### src/rtl/serial_link_pkg.sv
// Shared types and helpers for the serial-link dequeue path.
package serial_link_pkg;

   typedef enum logic [1:0] {
      FILL  = 2'd0,
      OFFER = 2'd1,
      FEED  = 2'd2,
      FLUSH = 2'd3
   } feed_state_e;

   typedef logic [15:0] cnt16_t;

   localparam cnt16_t CntMax = 16'hFFFF;

   function automatic cnt16_t sat_inc(input cnt16_t value);
      return (value == CntMax) ? value : value + 16'd1;
   endfunction

endpackage

### src/rtl/dequeue_frame_collector.sv
// Frame buffer for the dequeue path: blocks land in consecutive slots, block 0
// in the LSBs; the slot index wraps after the last slot.
module dequeue_frame_collector #(
   parameter int BlockSize = 8,
   parameter int NumBlocks = 4
) (
   input  logic                           clk,
   input  logic                           rst_n,
   input  logic                           flush,
   input  logic                           wr_en,
   input  logic [BlockSize-1:0]           blk,
   output logic [BlockSize*NumBlocks-1:0] frame,
   output logic                           last
);
   localparam int IdxW = (NumBlocks > 1) ? $clog2(NumBlocks) : 1;
   localparam logic [IdxW-1:0] LastIdx = IdxW'(NumBlocks - 1);

   logic [IdxW-1:0] blk_idx_reg;

   assign last = (blk_idx_reg == LastIdx);

   always_ff @(posedge clk or negedge rst_n) begin
      if (!rst_n) begin
         blk_idx_reg <= '0;
      end else if (flush) begin
         blk_idx_reg <= '0;
      end else if (wr_en) begin
         blk_idx_reg <= last ? '0 : blk_idx_reg + IdxW'(1);
      end
   end

   for (genvar gi = 0; gi < NumBlocks; gi++) begin : gen_slot
      logic [BlockSize-1:0] slot_reg;

      always_ff @(posedge clk or negedge rst_n) begin
         if (!rst_n) begin
            slot_reg <= '0;
         end else if (flush) begin
            slot_reg <= '0;
         end else if (wr_en && (blk_idx_reg == IdxW'(gi))) begin
            slot_reg <= blk;
         end
      end

      assign frame[gi*BlockSize +: BlockSize] = slot_reg;
   end

endmodule

### src/rtl/dequeue_feed_ctrl.sv
// Dequeue feed controller: assembles a frame, offers it to the shift register,
// then streams filler blocks while guarding against a missing first handshake.
module dequeue_feed_ctrl
   import serial_link_pkg::*;
#(
   parameter int BlockSize     = 8,
   parameter int NumBlocks     = 4,
   parameter int TimeoutCycles = 64
) (
   input  logic                           clk_i,
   input  logic                           rst_ni,
   input  logic                           clr_i,
   input  logic                           enable_i,
   input  logic                           blk_valid_i,
   output logic                           blk_ready_o,
   input  logic [BlockSize-1:0]           blk_i,
   output logic                           sr_valid_o,
   input  logic                           sr_ready_i,
   output logic [BlockSize*NumBlocks-1:0] sr_data_o,
   output logic [BlockSize-1:0]           sr_new_packet_o,
   output logic                           sr_shift_en_o,
   input  logic                           sr_shift_en_i,
   input  logic                           sr_first_hs_i,
   output logic                           sr_clr_o,
   output logic                           timeout_o,
   output logic [15:0]                    frame_cnt_o,
   output logic [15:0]                    drop_cnt_o
);
   localparam int TimerW = $clog2(TimeoutCycles + 1);
   localparam logic [TimerW-1:0] TimerLast = TimerW'(TimeoutCycles - 1);

   feed_state_e       state_reg, state_next;
   logic [TimerW-1:0] timer_reg;
   logic              flush_timeout_reg;
   cnt16_t            frame_cnt_reg, drop_cnt_reg;

   logic blk_last, fill_accept, offer_hs, timer_expired, timeout_flush;

   // clr_i wins over everything, so a block taken in that cycle is never stored.
   assign fill_accept   = (state_reg == FILL) && enable_i && blk_valid_i && !clr_i;
   assign offer_hs      = (state_reg == OFFER) && sr_ready_i && !clr_i;
   assign timer_expired = (state_reg == FEED) && (timer_reg == TimerLast) && !sr_first_hs_i;
   assign timeout_flush = timer_expired && !sr_ready_i && !clr_i;

   dequeue_frame_collector #(
      .BlockSize(BlockSize),
      .NumBlocks(NumBlocks)
   ) u_collector (
      .clk  (clk_i),
      .rst_n(rst_ni),
      .flush(state_reg == FLUSH),
      .wr_en(fill_accept),
      .blk  (blk_i),
      .frame(sr_data_o),
      .last (blk_last)
   );

   always_ff @(posedge clk_i or negedge rst_ni) begin
      if (!rst_ni) begin
         state_reg <= FILL;
      end else begin
         state_reg <= state_next;
      end
   end

   always_comb begin
      state_next = state_reg;
      if (clr_i) begin
         state_next = FLUSH;
      end else begin
         case (state_reg)
            FILL:    if (fill_accept && blk_last) state_next = OFFER;
            OFFER:   if (sr_ready_i) state_next = FEED;
            FEED: begin
               if (sr_ready_i) begin
                  state_next = FILL;
               end else if (timer_expired) begin
                  state_next = FLUSH;
               end
            end
            FLUSH:   state_next = FILL;
            default: state_next = FILL;
         endcase
      end
   end

   always_comb begin
      blk_ready_o   = 1'b0;
      sr_valid_o    = 1'b0;
      sr_shift_en_o = 1'b0;
      sr_clr_o      = 1'b0;
      timeout_o     = 1'b0;
      case (state_reg)
         FILL:  blk_ready_o = enable_i;
         OFFER: sr_valid_o  = 1'b1;
         FEED: begin
            sr_shift_en_o = enable_i && blk_valid_i;
            blk_ready_o   = sr_shift_en_i;
         end
         FLUSH: begin
            sr_clr_o  = 1'b1;
            timeout_o = flush_timeout_reg;
         end
         default: blk_ready_o = 1'b0;
      endcase
   end

   // The timer runs regardless of enable_i; leaving FEED restarts it from zero.
   always_ff @(posedge clk_i or negedge rst_ni) begin
      if (!rst_ni) begin
         timer_reg         <= '0;
         flush_timeout_reg <= 1'b0;
         frame_cnt_reg     <= '0;
         drop_cnt_reg      <= '0;
      end else begin
         timer_reg         <= ((state_reg != FEED) || sr_first_hs_i) ? '0 : timer_reg + TimerW'(1);
         flush_timeout_reg <= timeout_flush;
         if (offer_hs) begin
            frame_cnt_reg <= sat_inc(frame_cnt_reg);
         end
         if (timeout_flush) begin
            drop_cnt_reg <= sat_inc(drop_cnt_reg);
         end
      end
   end

   assign sr_new_packet_o = blk_i;
   assign frame_cnt_o     = frame_cnt_reg;
   assign drop_cnt_o      = drop_cnt_reg;

endmodule

### config.mk
export PLATFORM = asap7
export DESIGN_NAME = dequeue_feed_ctrl
export DESIGN_NICKNAME = d
export VERILOG_FILES = /design/src/rtl/serial_link_pkg.sv /design/src/rtl/dequeue_frame_collector.sv /design/src/rtl/dequeue_feed_ctrl.sv
export SDC_FILE = /design/constraint.sdc
export NUM_CORES = 1
export LEC_CHECK = 0
export BUFFER_PORTS_ARGS = -buffer_cell BUFx2_ASAP7_75t_R
export CORE_MARGIN = 2.5
export CORE_UTILIZATION = 55
export CORNER = BC
export DETAILED_ROUTE_END_ITERATION = 12
export PLACE_DENSITY = 0.88
export SETUP_SLACK_MARGIN = 40.0
export SLEW_MARGIN = 20
export SYNTH_ARGS = -nofsm -noshare
export SYNTH_HDL_FRONTEND = slang
export SYNTH_SLANG_ARGS = --single-unit
### constraint.sdc
# times in ps, capacitances in fF
create_clock -name clk_i -period 270 [get_ports clk_i]
set_input_delay 13.5 -clock clk_i [delete_from_list [all_inputs] [get_ports clk_i]]
set_output_delay 13.5 -clock clk_i [all_outputs]
set_load 5 [all_outputs]
==> results by group, run 1 <==
Run status
  • Run status: finished, final reports clean

Logic synthesis
  • Mapped Area: 54.9 um2
  • Synth cell types: 26
  • Cell taking the most area after synthesis: DFFASRHQNx1
  • Leading post-synthesis cells by cell area: DFFASRHQNx1 (52%), XNOR2x2 (5.8%), INVx1 (5.7%)
  • FF+latch count, synth: 76
  • Syn Inst Count: 374
  • Sequential area share after synthesis: 52.5%
  • Mean Syn Cell Area: 0.147 um2
  • Top cell type's share of synthesized area: 52.5%
  • Ys Warns: 1

Place
  • Post-DP HPWL: 919 um
  • Port bufs: 92
  • Gpl congestion: 0.533
  • Pre-CTS setup slack: 34.5 ps
  • Post-DP Area: 65.7 um2

Clock tree
  • Clock-pin slew on the worst setup and hold paths: 30 ps
  • CTS root buf: BUFx2
  • CTS Sinks: 76
  • H-tree levels: 3
  • Total CTS buffers: 9
  • CTS tree: done
  • Clk buf depth: 2
  • Clock latency at the later pin of the worst-skew pair: 49 ps

Critical path
  • Worst path max stage delay: 61 ps
  • CP top delay family: simple AND/OR/NAND/NOR gates
  • Worst Setup End Kind: register
  • CP max stage cell: DFFASRHQNx1
  • Crit Path Max Fanout: 10
  • Critical Path, Cell by Cell: OR4x1 -> OR4x1 -> OAI21x1 -> OR5x1 -> XNOR2x2
  • Most used cell, CP: OR4x1
  • Crit Path Class: reg -> reg
  • Worst setup SP type: register
  • Critical path data arrival time: 260 ps
  • CP Buf/Inv Count: 0
  • Critical Path RT: 305 ps

Power
  • Pleak: 35.7 nW
  • Worst vdd ir: 4.31 mV
  • Pwr/cell area: 11,300 nW/um2

Finish
  • Area grow syn2layout: 29.9%
  • Max FFs per register: 32
  • Design Area, Final: 71.3 um2
  • Share of cells above drive strength 1: 39.7%
  • Most common cell after layout, fill and taps aside: BUFx2
  • Antenna cells: 0
  • Post-layout net count: 596
  • Fillers: 431
  • Commonest cells after routing, fill and taps aside: BUFx2 (136), DFFASRHQNx1 (76), TIEHIx1 (76), INVx1 (72), NAND2x1 (32)

Routing
  • Routed wire length: 1300 um
  • Antenna Violating Nets Remaining: 0
  • Drc violations: 0
  • Routed vias/inst: 6.30
  • Number of DRC markers in iteration 0: 96
  • Total iterations of the first detailed-routing run: 3
  • Vias: 4,138
  • Post-DR wirelength/cell: 1.98 um

Job
  • # Max-Cap Violations: 0

Timing
  • Worst hold slack: 1.87 ps
  • Setup-failing EPs final: 0
  • Worst-Margin Slew: 103 ps
  • Post-route minimum period: 226 ps
  • Slew HR: 67.8%
  • Max Fclk: 4.43 GHz
  • Final worst slack: 44.3 ps
  • Fin. max-slew vios: 0
  • Post-Route Skew: 5.06 ps
  • Setup TNS: 0 ps
  • Period utilisation layout: 83.6%
  • RSZ-0062 raised after global routing: no
  • Endpoints failing hold: 0

Die
  • Initial core utilization: 56.8%
  • Core Rows: 36
  • Die height: 15.0 um
  • Die W: 15.0 um
  • Core Area: 96.6 um2
  • Io pins: 93
  • DIE AREA: 225 um2

GRT
  • Total overflow reported by the global router: 0
  • First-pass GRT wire length: 1980 um
  • Vias in the first global route: 3,747
  • Largest net degree at the start of global routing: 30
  • GR Util All Layers: 6.74%

Worst hold path
  • Hold Crit Class: in -> reg
==> worst min-delay path, stage by stage <==
cell     delay (ps)
BUFx2            11
BUFx2            16
OA211x2          23
==> cell usage after synthesis, drive strengths merged <==
cell / number
OR5: 4
OA211: 24
DFFASRHQN: 76
OAI21: 8
NOR3: 2
AND5: 1
AND3: 11
OR2: 5
BUF: 23
NOR2: 12
OR4: 22
OR3: 29
TIEHI: 1
OA21: 2
INV: 74
AND2: 13
XNOR2: 24
XOR2: 1
NAND2: 32
AND4: 1
AO21: 9
==> what timing repair did <==
item,in CTS,in global routing
hold buffers,34,1
gates cloned,0,0
hold endpoints to repair,74,1
setup buffers,3,9
pin swaps,1,3
setup endpoints to repair,15,12
gates resized for setup,1,2
==> power by group <==
| part | switching (W) | total [W] | internal, W |
|---|---|---|---|
| clock | 0.000158 | 0.000311 | 0.000153 |
| combinational | 0.000112 | 0.000186 | 0.0000743 |
| sequential | 0.0000173 | 0.000306 | 0.000289 |
==> area by class of cell <==
type | count | area (um2) | area share (%)
tie | 76 | 3.32 | 4.66
timing repair buffer | 143 | 10.7 | 15.0
sequential | 76 | 28.8 | 40.4
multi-input combinational | 200 | 21.2 | 29.7
tap | 72 | 2.10 | 2.95
clock buffer | 13 | 1.59 | 2.23
clock inverter | 3 | 0.277 | 0.389
inverter | 74 | 3.27 | 4.58
==> per-layer routing <==
metal  wire, um  vias up  GRT usage, %
M7            0        -             0
M6            0        0             0
M5           35        0          1.57
M4          187       52          3.38
M3          619      317          13.2
M2          456     2242          14.8
M1            -     1527             -
==> stage by stage <==
stage	utilization [%]	instances	total power, W
after floorplan	-	449	0.000428
after global placement	68.0	594	0.000477
after detailed placement	68.0	594	0.000479
after CTS	72.9	647	0.000803
after global routing	73.8	657	0.000826
final	73.8	657	0.000803
==> final timing paths <==
path                                 startpoint                                   to  slack [ps]  cells after the start
worst max register to register   frame_cnt_o[4]                       frame_cnt_o[7]          44                      5
worst max-delay path             frame_cnt_o[4]                       frame_cnt_o[7]          44                      5
worst min register to register  frame_cnt_o[15]                      frame_cnt_o[15]          44                      1
worst min-delay path                   blk_i[6]  u_collector.gen_slot[1].slot_reg[6]           2                      3
max in group asynchronous                rst_ni                         timer_reg[5]         213                      5
min in group asynchronous                rst_ni           u_collector.blk_idx_reg[1]          12                      5
==> logic make-up (layout without fill, tap and decap cells) <==
family / after synthesis / after routing / share of synthesized area, %
buf+inv: 97 / 233 / 9.09
simple gates: 132 / 132 / 22.3
xor+xnor: 25 / 25 / 7.41
flops: 76 / 76 / 52.5
other cells: 1 / 76 / 0.0797
compound gates: 43 / 43 / 8.61
Note: power is estimated with default switching activity, not from simulation.
==> inputs of run 2 (changes only) <==
- clock period: 270 -> 210 ps (I/O delays scaled with it)
==> results by group, run 2 (synthesis gave the netlist of run 1 again) <==
GRT
  • Largest net degree at the start of global routing: 31 (+3.3%)
  • First-pass GRT wire length: 2110 um (+6.7%)
  • Total overflow reported by the global router: 0 (unchanged)
  • GR Util All Layers: 7.17% (+0.43 points)
  • Vias in the first global route: 3,992 (+6.5%)

Routing
  • Wire length on M3: 693 um (+12%)
  • Highest layer used for signal routing: M5
  • M2 WL: 481 um (+5.5%)
  • Routed vias/inst: 6.48 (+2.9%)
  • Drc violations: 0 (unchanged)
  • Total iterations of the first detailed-routing run: 3 (unchanged)
  • Routed wire length: 1420 um (+9.2%)
  • Post-DR wirelength/cell: 2.03 um (+2.5%)
  • Antenna Violating Nets Remaining: 0 (unchanged)
  • Vias: 4,535 (+9.6%)
  • M4 wire len: 194 um (+3.7%)
  • Number of DRC markers in iteration 0: 110 (+15%)

Run status
  • Run status: finished, final reports clean

Clock tree
  • Clock latency at the later pin of the worst-skew pair: 48 ps (about the same)
  • CTS root buf: BUFx2
  • Clock-pin slew on the worst setup and hold paths: 28 ps (about the same)
  • CTS tree: done
  • CTS Sinks: 76 (unchanged)
  • H-tree levels: 3 (unchanged)
  • Clk buf depth: 2 (unchanged)
  • Total CTS buffers: 9 (unchanged)

Job
  • # Max-Cap Violations: 0 (unchanged)

Die
  • DIE AREA: 225 um2 (unchanged)
  • Io pins: 93 (unchanged)
  • Initial core utilization: 56.8% (unchanged)
  • Core Rows: 36 (unchanged)
  • Die W: 15.0 um (unchanged)
  • Core Area: 96.6 um2 (unchanged)
  • Die height: 15.0 um (unchanged)

Finish
  • Post-layout net count: 639 (+7.2%)
  • Commonest cells after routing, fill and taps aside: BUFx2 (128), DFFASRHQNx1 (76), TIEHIx1 (76), INVx1 (71), BUFx3 (50)
  • Share of cells above drive strength 1: 45.7% (+6.0 points)
  • Max FFs per register: 32 (unchanged)
  • Area grow syn2layout: 40.1%
  • Antenna cells: 0 (unchanged)
  • Most common cell after layout, fill and taps aside: BUFx2
  • Final Util: 79.6% (+5.8 points)

Power
  • Worst vdd ir: 5.71 mV (+32%)
  • Pleak: 43.8 nW (+23%)
  • Tot Pwr: 0.000992 W (+24%)
  • Pwr/cell area: 12,900 nW/um2 (+15%)

Place
  • Gpl congestion: 0.529 (-0.84%)
  • Post-DP HPWL: 956 um (+4.0%)
  • Port bufs: 92 (unchanged)

Critical path
  • Crit Path Max Fanout: 5 (-5)
  • Crit Path Class: reg -> reg
  • Worst Setup End Kind: register
  • Critical Path RT: 244 ps (-61 ps)
  • Critical path data arrival time: 241 ps (-20 ps)
  • Worst setup SP type: register

Timing
  • RSZ-0062 raised after global routing: yes
  • Endpoints failing hold: 0 (unchanged)
  • Max Fclk: 4.84 GHz (+9.2%)
  • Setup-failing EPs final: 0 (unchanged)
  • Post-Route Skew: 4.43 ps (-0.631 ps)
  • Worst-Margin Slew: 75.3 ps (-27.8 ps)
  • Fin. max-slew vios: 0 (unchanged)
  • Post-route minimum period: 207 ps (-19.0 ps)
  • Slew HR: 76.5% (+8.7 points)
  • Period utilisation layout: 98.4% (+15 points)

Worst hold path
  • Hold Crit Class: in -> reg
run 2: through the flow:
step	area, um2	hold slack [ps]	setup slack (ps)	cells	TNS, ps
after floorplan	58.9	-6.40	-11.8	449	-52.3
after global placement	68.3	24.0	5.22	621	0
after detailed placement	68.3	24.7	1.07	621	0
after CTS	74.7	2.92	5.95	686	0
after global routing	76.9	-0.449	-0.955	700	-0.955
final	76.9	3.36	3.27	700	0
run 2: critical path: stages, from the launching register on:
cell	delay, ps
DFFASRHQNx1	47
BUFx3	17
INVx3	6
OR3x1	29
OR5x1	46
OR3x1	25
XNOR2x2	21
run 2: final timing paths:
path	start	end	slack, ps	cells after the start
worst max-delay path	state_reg[0]	drop_cnt_o[14]	3	6
worst min-delay path	blk_i[6]	u_collector.gen_slot[0].slot_reg[6]	3	4
worst max register to register	state_reg[0]	drop_cnt_o[14]	3	6
worst min register to register	frame_cnt_o[15]	frame_cnt_o[15]	43	1
max in group asynchronous	rst_ni	u_collector.blk_idx_reg[1]	167	5
min in group asynchronous	rst_ni	u_collector.gen_slot[0].slot_reg[4]	7	5
run 2: what timing repair did:
| item | CTS | global route |
|---|---|---|
| pin swaps | 33 | 17 |
| setup endpoints to repair | 71 | 72 |
| hold buffers | 27 | 1 |
| gates cloned | 3 | 2 |
| hold endpoints to repair | 61 | 1 |
| setup buffers | 19 | 11 |
| resized for setup | 26 | 20 |
run 2: report_power, final:
group	internal (W)	total, W	switching [W]	leakage (nW)
Sequential	0.000371	0.000388	0.0000170	7.97
Combinational	0.000119	0.000278	0.000159	34.8
Clock	0.000135	0.000325	0.000190	1.05
Total	0.000626	0.000992	0.000366	43.8
run 2: area by class of cell:
type / count / area (um2)
inverters: 74 / 3.32
tie cells: 76 / 3.32
flip-flops and latches: 76 / 28.8
well taps: 72 / 2.10
fillers: 387 / 19.7
multi-input cells: 202 / 22.5
clock buffers: 13 / 1.25
repair buffers: 184 / 15.3
clock inverters: 3 / 0.233
run 2: layer usage:
metal / up-vias / track usage (%)
M2: 2430 / 15.9
M1: 1614 / -
M4: 54 / 2.95
M6: 0 / 0
M5: 0 / 2.17
M7: - / 0
M3: 437 / 14.0
==> inputs of run 3 (changes only) <==
--- a/config.mk
+++ b/config.mk
@@ -8,3 +8,3 @@
 export BUFFER_PORTS_ARGS = -buffer_cell BUFx2_ASAP7_75t_R
-export CORE_MARGIN = 2.5
+export CORE_MARGIN = 1
 export CORE_UTILIZATION = 55
--- a/constraint.sdc
+++ b/constraint.sdc
@@ -4,2 +4,2 @@
 set_output_delay 10.5 -clock clk_i [all_outputs]
-set_load 5 [all_outputs]
+set_load 1 [all_outputs]
==> results by group, run 3 (synthesis gave the netlist of run 1 again) <==
Power
  • Seq pwr share: 39.0% (about the same)
  • Power Internal: 0.000671 W (+7.3%)
  • Combinational cell fraction of total power: 24.2% (-3.9 points)
  • Clock power frac: 36.8% (+4.0 points)
  • Pleak: 44.0 nW (+0.40%)
  • Switching share of total power: 32.7% (-4.2 points)
  • Pwr/cell area: 12,900 nW/um2 (-0.32%)
  • Total net switching power: 0.000326 W (-11%)
  • Worst vdd ir: 4.53 mV (-21%)

Clock tree
  • CTS Sinks: 76 (unchanged)
  • Clock-pin slew on the worst setup and hold paths: 28 ps (about the same)
  • Clock latency at the later pin of the worst-skew pair: 48 ps (about the same)
  • Clk buf depth: 2 (unchanged)
  • H-tree levels: 3 (unchanged)
  • CTS tree: done
  • CTS root buf: BUFx2
  • Total CTS buffers: 9 (unchanged)

Critical path
  • Crit Path Class: reg -> reg
  • Crit. Startpoint: frame_cnt_o[0]
  • Critical path data arrival time: 240 ps (about the same)
  • Critical Path RT: 244 ps (about the same)
  • FF-to-FF Start: frame_cnt_o[0]
  • Worst path max stage delay: 47 ps (about the same)
  • Worst setup SP type: register
  • Worst Setup End Kind: register
  • CP max stage cell: DFFASRHQNx1
  • Crit Path Max Fanout: 4 (-1)
  • Critical Path, Cell by Cell: OR4x2 -> OR4x1 -> OR4x2 -> OR4x1 -> XNOR2x1

Worst hold path
  • Hold Crit Class: in -> reg
  • Worst hold start: blk_i[2]

Finish
  • Design Area, Final: 77.5 um2 (+0.85%)
  • Commonest cells after routing, fill and taps aside: BUFx2 (128), DFFASRHQNx1 (76), TIEHIx1 (76), INVx1 (71), BUFx3 (53)
  • Post-layout net count: 642 (+0.47%)
  • Max FFs per register: 32 (unchanged)
  • Area of the multi-input gates: 22.5 um2 (about the same)
  • Final Util: 80.3% (+0.68 points)
  • Register area: 28.8 um2 (unchanged)
  • Area grow syn2layout: 41.3%
  • Antenna cells: 0 (unchanged)
  • Share of cells above drive strength 1: 45.6% (-0.059 points)
  • Fillers: 389 (+0.52%)
  • Most common cell after layout, fill and taps aside: BUFx2

Place
  • Port bufs: 92 (unchanged)
  • Post-DP Area: 68.2 um2 (-0.11%)
  • Gpl congestion: 0.545 (+3.1%)
  • Post-DP HPWL: 835 um (-13%)

Die
  • Die W: 12.0 um (-20%)
  • DIE AREA: 144 um2 (-36%)
  • Die height: 12.0 um (-20%)
  • Core Area: 96.6 um2 (unchanged)
  • Core Rows: 36 (unchanged)
  • Io pins: 93 (unchanged)
  • Initial core utilization: 56.8% (unchanged)

GRT
  • First-pass GRT wire length: 2110 um (about the same)
  • Vias in the first global route: 4,201 (+5.2%)
  • Total overflow reported by the global router: 0 (unchanged)
  • GR Util All Layers: 11.1% (+3.9 points)
  • Largest net degree at the start of global routing: 31 (unchanged)

Timing
  • Post-route minimum period: 206 ps (-0.702 ps)
  • Worst-Margin Slew: 104 ps (+28.4 ps)
  • Setup-failing EPs final: 0 (unchanged)
  • Setup TNS: 0 ps (unchanged)
  • Slew HR: 67.6% (-8.9 points)
  • Max Fclk: 4.85 GHz (+0.34%)
  • Period utilisation layout: 98.1% (-0.33 points)
  • RSZ-0062 raised after global routing: yes
  • Endpoints failing hold: 0 (unchanged)
  • Fin. max-slew vios: 0 (unchanged)
  • Post-Route Skew: 4.90 ps (+0.471 ps)

Job
  • # Max-Cap Violations: 0 (unchanged)

Routing
  • Number of DRC markers in iteration 0: 131 (+19%)
  • Vias: 4,568 (+0.73%)
  • Total iterations of the first detailed-routing run: 3 (unchanged)
  • Drc violations: 0 (unchanged)
  • Routed wire length: 1350 um (-4.7%)
  • Routed vias/inst: 6.50 (+0.30%)
  • Antenna Violating Nets Remaining: 0 (unchanged)
  • Post-DR wirelength/cell: 1.92 um (-5.1%)

Run status
  • Run status: finished, final reports clean
run 3: timing repair:
action	in CTS	in global routing
gates resized for setup	29	17
hold buffers	28	0
endpoints found under the setup margin	70	71
gates cloned	3	2
endpoints found under the hold margin	68	0
setup buffers	25	10
pin swaps	25	17
run 3: layout make-up:
type	instances	area share, %
clock inverter	2	0.207
sequential	76	37.2
timing repair buffer	188	20.3
tap	72	2.71
clock buffer	14	1.99
multi-input combinational	201	29.1
inverter	74	4.31
tie	76	4.29
run 3: power groups by stage:
stage / sequential (W) / combinational [W] / clock (W)
after floorplan: 0.000408 / 0.000103 / 0
after global placement: 0.000400 / 0.000188 / 0
after detailed placement: 0.000401 / 0.000190 / 0
after CTS: 0.000388 / 0.000227 / 0.000365
after global routing: 0.000390 / 0.000252 / 0.000383
final: 0.000389 / 0.000241 / 0.000367
run 3: metrics by stage:
| step | std cells | hold slack (ps) | worst slack [ps] | power, W |
|---|---|---|---|---|
| after global placement | 619 | 31.3 | 4.70 | 0.000588 |
| final | 703 | 4.15 | 3.97 | 0.000997 |
| after floorplan | 449 | -6.40 | -11.4 | 0.000511 |
| after global routing | 703 | 2.48 | 0.616 | 0.00103 |
| after CTS | 691 | 4.30 | 5.18 | 0.000980 |
| after detailed placement | 619 | 31.5 | 2.50 | 0.000591 |
run 3: worst paths after layout:
| kind | to | depth (start not counted) | slack (ps) |
|---|---|---|---|
| max | frame_cnt_o[14] | 5 | 4 |
| max reg2reg | frame_cnt_o[14] | 5 | 4 |
| min in group asynchronous | drop_cnt_o[3] | 5 | 5 |
| min reg2reg | frame_cnt_o[15] | 1 | 43 |
| min | u_collector.gen_slot[0].slot_reg[2] | 4 | 4 |
| max in group asynchronous | frame_cnt_o[5] | 5 | 153 |
run 3: routing by layer:
layer	part of all wire, %	wire length [um]	vias to the layer above	track usage [%]
M3	53	717	435	23.5
M6	0	0	0	0
M1	-	-	1619	-
M2	31	422	2454	25.2
M7	0	0	-	0
M5	2.8	38	0	2.89
M4	13	175	60	2.55
run 3: critical path: cells and delay by family (launching register included):
| family | cells | cell delay (ps) |
|---|---|---|
| AND/OR/NAND/NOR | 4 | 135 |
| flip-flops | 1 | 47 |
| XOR/XNOR | 1 | 10 |
